<file path="config.mk">
export PLATFORM = asap7
export DESIGN_NAME = mseq_gen_bank
export DESIGN_NICKNAME = d
export VERILOG_FILES = /design/src/rtl/mseq_gen_bank.sv
export SDC_FILE = /design/constraint.sdc
export NUM_CORES = 1
export LEC_CHECK = 0
export BUFFER_PORTS_ARGS = -buffer_cell BUFx2_ASAP7_75t_R
export CORE_ASPECT_RATIO = 0.8
export CORE_MARGIN = 0.5
export CORE_UTILIZATION = 33
export CORNER = TC
export DETAILED_ROUTE_END_ITERATION = 6
export GPL_TIMING_DRIVEN = 0
export HOLD_SLACK_MARGIN = 8.0
export PLACE_DENSITY = 0.51
export SLEW_MARGIN = 5
export SYNTH_ARGS = -nofsm -noshare
export SYNTH_HDL_FRONTEND = slang
export SYNTH_SLANG_ARGS = --single-unit
</file>
<file path="constraint.sdc">
# times in ps, capacitances in fF
create_clock -name clk -period 500 [get_ports clk]
set_input_delay 100 -clock clk [delete_from_list [all_inputs] [get_ports clk]]
set_output_delay 100 -clock clk [all_outputs]
set_load 1 [all_outputs]
</file>
<file path="src/rtl/mseq_gen_bank.sv">
// Four 64-bit Fibonacci LFSRs XOR-combined into a serial keystream, packed into bytes with ready/valid flow control.
// Optional macro MSEQ_ZERO_SEED_GUARD_EN substitutes 64'h1 for an all-zero seed so no generator can lock up.
module mseq_gen_bank #(
    parameter int INPUT_DATA_WIDTH = 288
) (
    input  logic                        clk,
    input  logic                        rst_n,
    input  logic [INPUT_DATA_WIDTH-1:0] MSEQ_din,
    input  logic [3:0]                  MSEQ_din_valid,
    input  logic                        key_ready,
    output logic [7:0]                  key_byte,
    output logic                        key_valid,
    output logic [3:0]                  seeded,
    output logic                        running
);

    localparam logic [1:0] ST_IDLE = 2'd0;
    localparam logic [1:0] ST_SEED = 2'd1;
    localparam logic [1:0] ST_RUN  = 2'd2;

    logic [1:0]  state;
    logic [63:0] gen [4];
    logic [7:0]  collector;
    logic [2:0]  bit_cnt;

    logic [63:0] seed_raw;
    logic [63:0] seed;
    logic        advance;
    logic        out_bit;
    logic [7:0]  next_col;

    // x^64+x^63+x^61+x^60+1, taps on bits 63/62/60/59, shifting toward the MSB
    function automatic logic [63:0] lfsr_step(input logic [63:0] s);
        return {s[62:0], s[63] ^ s[62] ^ s[60] ^ s[59]};
    endfunction

    // The top 32 bits of the 288-bit word fold into the low half of the seed.
    // NOTE: every signal driven here gets a value on every path, so no latch is inferred.
    always_comb begin
        seed_raw = MSEQ_din[63:0] ^ MSEQ_din[127:64] ^ MSEQ_din[191:128]
                 ^ MSEQ_din[255:192] ^ {32'h0, MSEQ_din[287:256]};
`ifdef MSEQ_ZERO_SEED_GUARD_EN
        seed = (seed_raw == 64'h0) ? 64'h0000_0000_0000_0001 : seed_raw;
`else
        seed = seed_raw;
`endif
    end

    assign running  = (state == ST_RUN);
    assign advance  = running && (!key_valid || key_ready);
    assign out_bit  = gen[0][63] ^ gen[1][63] ^ gen[2][63] ^ gen[3][63];
    assign next_col = {collector[6:0], out_bit};

    // A reseed wins over a step and is taken even while the output is stalled.
    // NOTE: sequential state uses non-blocking assignments so every flop samples pre-edge values.
    always_ff @(posedge clk or negedge rst_n) begin
        if (!rst_n) begin
            for (int i = 0; i < 4; i++) gen[i] <= 64'h0;
        end else begin
            for (int i = 0; i < 4; i++) begin
                if (MSEQ_din_valid[i]) begin
                    gen[i] <= seed;
                end else if (advance) begin
                    gen[i] <= lfsr_step(gen[i]);
                end
            end
        end
    end

    // The state follows the registered seeded mask, so RUN starts one edge after the last seed lands.
    always_ff @(posedge clk or negedge rst_n) begin
        if (!rst_n) begin
            seeded <= 4'h0;
            state  <= ST_IDLE;
        end else begin
            seeded <= seeded | MSEQ_din_valid;
            case (state)
                ST_IDLE, ST_SEED: begin
                    if (seeded == 4'hF) begin
                        state <= ST_RUN;
                    end else if (seeded != 4'h0) begin
                        state <= ST_SEED;
                    end else begin
                        state <= ST_IDLE;
                    end
                end
                ST_RUN:  state <= ST_RUN;
                default: state <= ST_IDLE;
            endcase
        end
    end

    // Collector and counter are deliberately untouched by reseeds; only reset clears them.
    always_ff @(posedge clk or negedge rst_n) begin
        if (!rst_n) begin
            collector <= 8'h00;
            bit_cnt   <= 3'd0;
            key_byte  <= 8'h00;
            key_valid <= 1'b0;
        end else begin
            if (advance) begin
                collector <= next_col;
                bit_cnt   <= bit_cnt + 3'd1;
            end
            if (advance && (bit_cnt == 3'd7)) begin
                key_byte  <= next_col;
                key_valid <= 1'b1;
            end else if (key_valid && key_ready) begin
                key_valid <= 1'b0;
            end
        end
    end

endmodule

</file>
==> results of run 1 <==
worst paths after layout:
check	startpoint	to	depth (start not counted)
setup / recovery	state[1]	running	5
hold / removal	rst_n	gen[247]	1
setup reg to reg	state[1]	gen[224]	6
hold reg to reg	collector[6]	collector[6]	1
max in group asynchronous	rst_n	gen[85]	2
min in group clk	MSEQ_din_valid[3]	gen[3]	3
cell type report:
cell class,count,area [µm²],share of cell area [%]
Timing Repair Buffer,307,23.58,7.476
Inverter,18,0.7873,0.2497
Sequential cell,281,106.5,33.78
Buffer,172,15.86,5.030
Clock inverter,7,0.5686,0.1803
Multi-Input combinational cell,1188,142.6,45.23
Clock buffer,25,6.328,2.006
Tie cell,281,12.29,3.897
Tap cell,233,6.794,2.154
registers in the layout (all words and copies together), names as in the netlist:
signal / flops
key_byte: 8
gen: 256
bit_cnt: 3
state: 2
collector: 7
seeded: 4
key_valid: 1
worst register-to-register path, stage by stage (launching register included):
cell and delay [ps]:
DFFASRHQNx1 74, INVx1 24, BUFx2 46, BUFx2 50
AND4x1 44, AOI21x1 12, OA21x2 25
cell usage after synthesis, types with 2 or more instances:
| cell | count |
|---|---|
| AOI211x1 | 124 |
| XNOR2x2 | 239 |
| NAND2x1 | 141 |
| AND4x1 | 253 |
| AOI21x1 | 138 |
| INVx1 | 18 |
| AND3x1 | 2 |
| DFFASRHQNx1 | 281 |
| BUFx2 | 140 |
| BUFx12f | 10 |
| AO21x2 | 8 |
| AO22x2 | 4 |
| BUFx4f | 2 |
| AND2x2 | 7 |
| BUFx3 | 2 |
| OR2x2 | 7 |
| BUFx6f | 18 |
| NOR2x1 | 3 |
| OA21x2 | 139 |
| AO21x1 | 117 |
stage by stage:
step / hold WS [ps] / setup TNS (ps) / utilization (%) / instances
after global placement: 60.11 / -40537 / 38.64 / 2477
after global routing: 8.920 / 0 / 39.69 / 2512
final: 12.60 / 0 / 39.69 / 2512
after detailed placement: 60.86 / 0 / 38.82 / 2480
after floorplan: 58.24 / 0 / - / 1940
after CTS: 9.153 / 0 / 39.69 / 2512
kinds of logic (layout without fill, tap and decap cells):
family | after synthesis | after routing
other cells | 1 | 281
simple gates | 417 | 417
xor+xnor | 240 | 240
compound gates | 531 | 531
flops | 281 | 281
buf+inv | 190 | 529
power breakdown:
part | leakage [nW] | internal [mW] | switching, mW
Clock | 10.4 | 0.269 | 0.253
Sequential | 51.3 | 0.989 | 0.185
Combinational | 148 | 0.840 | 0.782
per-layer routing:
metal / share of wire [%] / global-route usage [%] / vias to the layer above / wire, µm
M5: 2.8 / 1.635 / 2 / 187
M7: 0 / 0 / - / 0
M6: 0 / 0 / 0 / 0
M4: 8.7 / 2.121 / 212 / 588
M1: - / - / 6908 / -
M2: 45 / 25.30 / 11170 / 3050
M3: 43 / 16.46 / 1178 / 2905
==> impl_metrics.py, run 1 <==
metrics = {
    "logic_synthesis": {
        "syn-cell-area_um2": 265.9,
        "avgSynthCellArea_um2": 0.1602,
        "synth-simple-area-share_pct": 15.20,
        "synth_top_area_cell": "DFFASRHQNx1",
        "synth_compound_area_share_pct": 23.97,
        "synth.top_cell.area_share_pct": 40.07,
        "synth_comb_area_leader": "compound AO/OA/AOI/OAI gates",
        "synth_cell_types": 27,
        "ys_warn_count": 1,
        "syn_inst": 1660,
        "synth-xor-area-share_pct": 14.48,
        "ys_seq_area_share_pct": 40.07,
        "synth-async-reset-ratio_pct": 100.0,
        "ys_ff_latch": 281,
        "synth.area.top_cells": "DFFASRHQNx1, XNOR2x2, AND4x1",
        "synthAdderAreaFrac_pct": 0,
        "synth_flop_cell": "DFFASRHQNx1",
    },
    "place": {
        "dpl_cell_area_um2": 308.5,
        "hpwl_um": 4975,
        "place.gp.congestion": 0.5568,
        "post-place-ws_ps": 156.3,
        "port-buffer-count": 304,
    },
    "floorplanning": {
        "core_area_um2": 794.6,
        "start_util_pct": 33.46,
        "dieArea_um2": 863.7,
        "ios": 309,
        "die_h_um": 26.39,
        "die_x_um": 32.73,
        "core.rowCount": 93,
    },
    "pwr": {
        "ir_drop_v": 0.003517,
        "p_leak_nw": 209.4,
        "powerDensity_nw_per_um2": 10520,
        "power.total_mw": 3.318,
    },
    "worst_setup_path": {
        "path_class": "reg2out",
        "cp_slowest_cell": "DFFASRHQNx1",
        "crit_chain": "INVx1, BUFx2, BUFx2, AND2x2, BUFx2",
        "max_stage_delay_ps": 74,
        "worstPathMaxFanout": 10,
        "cp-end-kind": "output pin",
        "crit_buf_inv": 4,
        "cp-start-kind": "flip-flop",
        "crit_top_cell": "BUFx2",
        "worst_ep_required_time_ps": 400,
        "cpLargestDelayFamily": "buffers and inverters",
        "worstPathArrival_ps": 333,
        "reg2reg_slack_ps": 214,
    },
    "sta": {
        "finalSetupViolCount": 0,
        "min_period_over_period_pct": 86.51,
        "period_needed_ps": 432.6,
        "tightest_slew_ps": 184.0,
        "final-hold-violation-count": 0,
        "finalMaxSlewViolations": 0,
        "fin_skew_ps": 8.794,
        "slew_headroom_pct": 42.51,
        "rsz0062_at_grt": "no",
        "fmax_ghz": 2.312,
        "finalWorstSetupSlack_ps": 67.45,
    },
    "global_routing": {
        "grt_pass1_wl_um": 10190,
        "grt_overflow": 0,
        "grt_max_degree": 89,
        "grt_pass1_vias": 18090,
        "grt.total_usage_pct": 9.223,
    },
    "hold_path": {
        "hp-class": "in2async",
    },
    "job": {
        "cap_violations": 0,
    },
    "detailed_routing": {
        "drt_iter0_drc": 341,
        "vias": 19470,
        "wl_per_cell_um": 2.680,
        "ant_nets": 0,
        "finalWirelength_um": 6732,
        "viasPerCell": 7.749,
        "remaining_drc_errors": 0,
        "firstDrtPassIters": 3,
    },
    "clocking": {
        "insertion_delay_ps": 91,
        "htreeDepth": 1,
        "cts_made_buffers": 18,
        "cts_setup_buffers": 0,
        "cts.hold.buffers_added": 0,
        "cts_resized": 0,
        "cts_sinks": 281,
        "cts_root_buffer": "BUFx8",
        "cts_tree": "done",
        "cts_buffer_depth": 3,
        "clk_pin_slew_worst_paths_ps": 17,
    },
    "status": {
        "outcome": "complete, no violations",
    },
    "layout": {
        "drive_above_1_share_pct": 40.24,
        "area_growth_pct": 18.62,
        "fin_area_um2": 315.4,
        "n_antenna_cell": 0,
        "final_cell_mix": "BUFx2, DFFASRHQNx1, TIEHIx1",
        "fill_cells": 3868,
        "layout_commonest_cell": "BUFx2",
        "fin_nets": 2562,
    },
}
Power figures use the tool's default switching activity.
==> inputs of run 2 (changes only) <==
Settings changed: CTS_CLUSTER_SIZE set to 8, SETUP_SLACK_MARGIN set to 15.0.
Clock period 500 ps to 475 ps, I/O delays scaled along.
==> impl_metrics.py, run 2 (same netlist as run 1, synthesis figures left out) <==
metrics = {
    "pwr": {
        "powerDensity_nw_per_um2": 11900,
        "ir_drop_v": 0.003306,
        "power.total_mw": 3.826,
        "p_leak_nw": 219.3,
    },
    "place": {
        "place.gp.congestion": 0.5568,
        "port-buffer-count": 304,
        "dp_cells": 2480,
        "dpl_cell_area_um2": 308.5,
        "hpwl_um": 4975,
        "post-place-ws_ps": 136.3,
    },
    "floorplanning": {
        "ios": 309,
        "die_h_um": 26.39,
        "core_area_um2": 794.6,
        "start_util_pct": 33.46,
        "die_x_um": 32.73,
        "dieArea_um2": 863.7,
        "core.rowCount": 93,
    },
    "global_routing": {
        "grt_overflow": 0,
        "grt_pass1_vias": 18240,
        "grt_max_degree": 89,
        "grt_pass1_wl_um": 10290,
        "grt.total_usage_pct": 9.391,
    },
    "layout": {
        "fill_cells": 3856,
        "finalNonFillerCells": 2526,
        "fin_area_um2": 321.4,
        "reg_top3": "gen: 256 flops, key_byte: 8 flops, collector: 7 flops",
        "n_antenna_cell": 0,
        "fin_nets": 2586,
        "layout_commonest_cell": "BUFx2",
        "regMostFlops": "gen",
        "final_cell_mix": "BUFx2, DFFASRHQNx1, TIEHIx1",
        "largest_reg_flops": 256,
        "area_growth_pct": 20.91,
        "drive_above_1_share_pct": 40.60,
    },
    "detailed_routing": {
        "firstDrtPassIters": 3,
        "wl_per_cell_um": 2.690,
        "vias": 19570,
        "remaining_drc_errors": 0,
        "m2Wirelength_um": 3038,
        "drt_iter0_drc": 296,
        "wl_m4_um": 630,
        "viasPerCell": 7.747,
        "ant_nets": 0,
        "finalWirelength_um": 6796,
        "route.m3.wl_um": 2901,
    },
    "worst_setup_path": {
        "r2r.worst_path.cells": 6,
        "worstPathMaxFanout": 10,
        "path_class": "reg2out",
        "timing.rr.end": "gen[158]",
        "cpLargestDelayFamily": "buffers and inverters",
        "cp-start-kind": "flip-flop",
        "worstReg2RegStart": "state[1]",
        "max_stage_delay_ps": 72,
        "cp-end-kind": "output pin",
        "critPathLaunch": "state[1]",
        "worst_ep_required_time_ps": 380,
        "cp_slowest_cell": "DFFASRHQNx1",
        "crit_buf_inv": 4,
        "reg2reg_slack_ps": 185,
        "worstPathArrival_ps": 341,
        "crit_chain": "INVx1, BUFx2, BUFx2, AND2x2, BUFx2",
        "crit_top_cell": "BUFx2",
    },
    "status": {
        "outcome": "complete, no violations",
    },
    "clocking": {
        "cts_resized": 0,
        "cts_buffer_depth": 3,
        "cts_made_buffers": 41,
        "cts.hold.buffers_added": 1,
        "cts_tree": "done",
        "clk_pin_slew_worst_paths_ps": 10,
        "cts_root_buffer": "BUFx8",
        "cts_sinks": 281,
        "insertion_delay_ps": 95,
        "htreeDepth": 2,
        "cts_setup_buffers": 0,
    },
    "sta": {
        "tightest_slew_ps": 198.5,
        "finalWorstSetupSlack_ps": 39.45,
        "rsz0062_at_grt": "no",
        "min_period_over_period_pct": 91.69,
        "fin_skew_ps": 9.926,
        "final-hold-violation-count": 0,
        "finalMaxSlewViolations": 0,
        "slew_headroom_pct": 37.97,
        "worst_hold_slack_ps": 25.16,
        "period_needed_ps": 435.5,
        "finalSetupViolCount": 0,
        "fmax_ghz": 2.296,
    },
    "job": {
        "cap_violations": 0,
    },
    "hold_path": {
        "hp-class": "in2async",
    },
}
## run 2: changes by cell type in the layout (fill, tap and decap cells not counted)
cell and delta:
BUFx16f +20, BUFx10 -1, INVx5 -1, BUFx2 -2, INVx3 -5, INVx8 +2
BUFx8 +1
## run 2: worst register-to-register path: cells and delay by family (launching register included)
kind / cells / stage delay [ps]
buf+inv: 3 / 122
simple gates: 1 / 44
flops: 1 / 72
compound gates: 2 / 40
## run 2: final cells by class
type / instances / area, µm² / area share, %
sequential: 281 / 106.5 / 33.14
buffer: 172 / 15.86 / 4.935
clock inverter: 3 / 0.3937 / 0.1225
tie: 281 / 12.29 / 3.824
timing repair buffer: 308 / 23.65 / 7.357
tap: 233 / 6.794 / 2.114
inverter: 18 / 0.7873 / 0.2449
clock buffer: 42 / 12.50 / 3.887
multi-input combinational: 1188 / 142.6 / 44.38
## run 2: worst max path at each step
stage	end	cells past startpoint
6_report	running	5
5_1_grt	running	5
4_1_cts	running	5
3_5_place_dp	running	5
3_3_place_gp	gen[84]	1
2_1_floorplan	running	4
## run 2: routing by layer
metal | track usage, % | up-vias | part of all wire, %
M1 | - | 6946 | -
M2 | 25.38 | 11120 | 45
M3 | 16.46 | 1251 | 43
M4 | 2.409 | 253 | 9.3
M5 | 2.230 | 4 | 3.3
M6 | 0 | 0 | 0.015
M7 | 0 | - | 0
## run 2: stage by stage
stage               utilization [%]  TNS [ps]
floorplan                         -         0
global placement              38.64    -46157
detailed placement            38.82         0
CTS                           40.45         0
global route                  40.45         0
finish                        40.45         0
## run 2: power breakdown
group          leakage (nW)  internal (mW)  switching (mW)
clock network          20.2          0.556           0.318
logic                   148          0.885           0.825
registers              51.3           1.05           0.195
total                   219           2.49            1.34
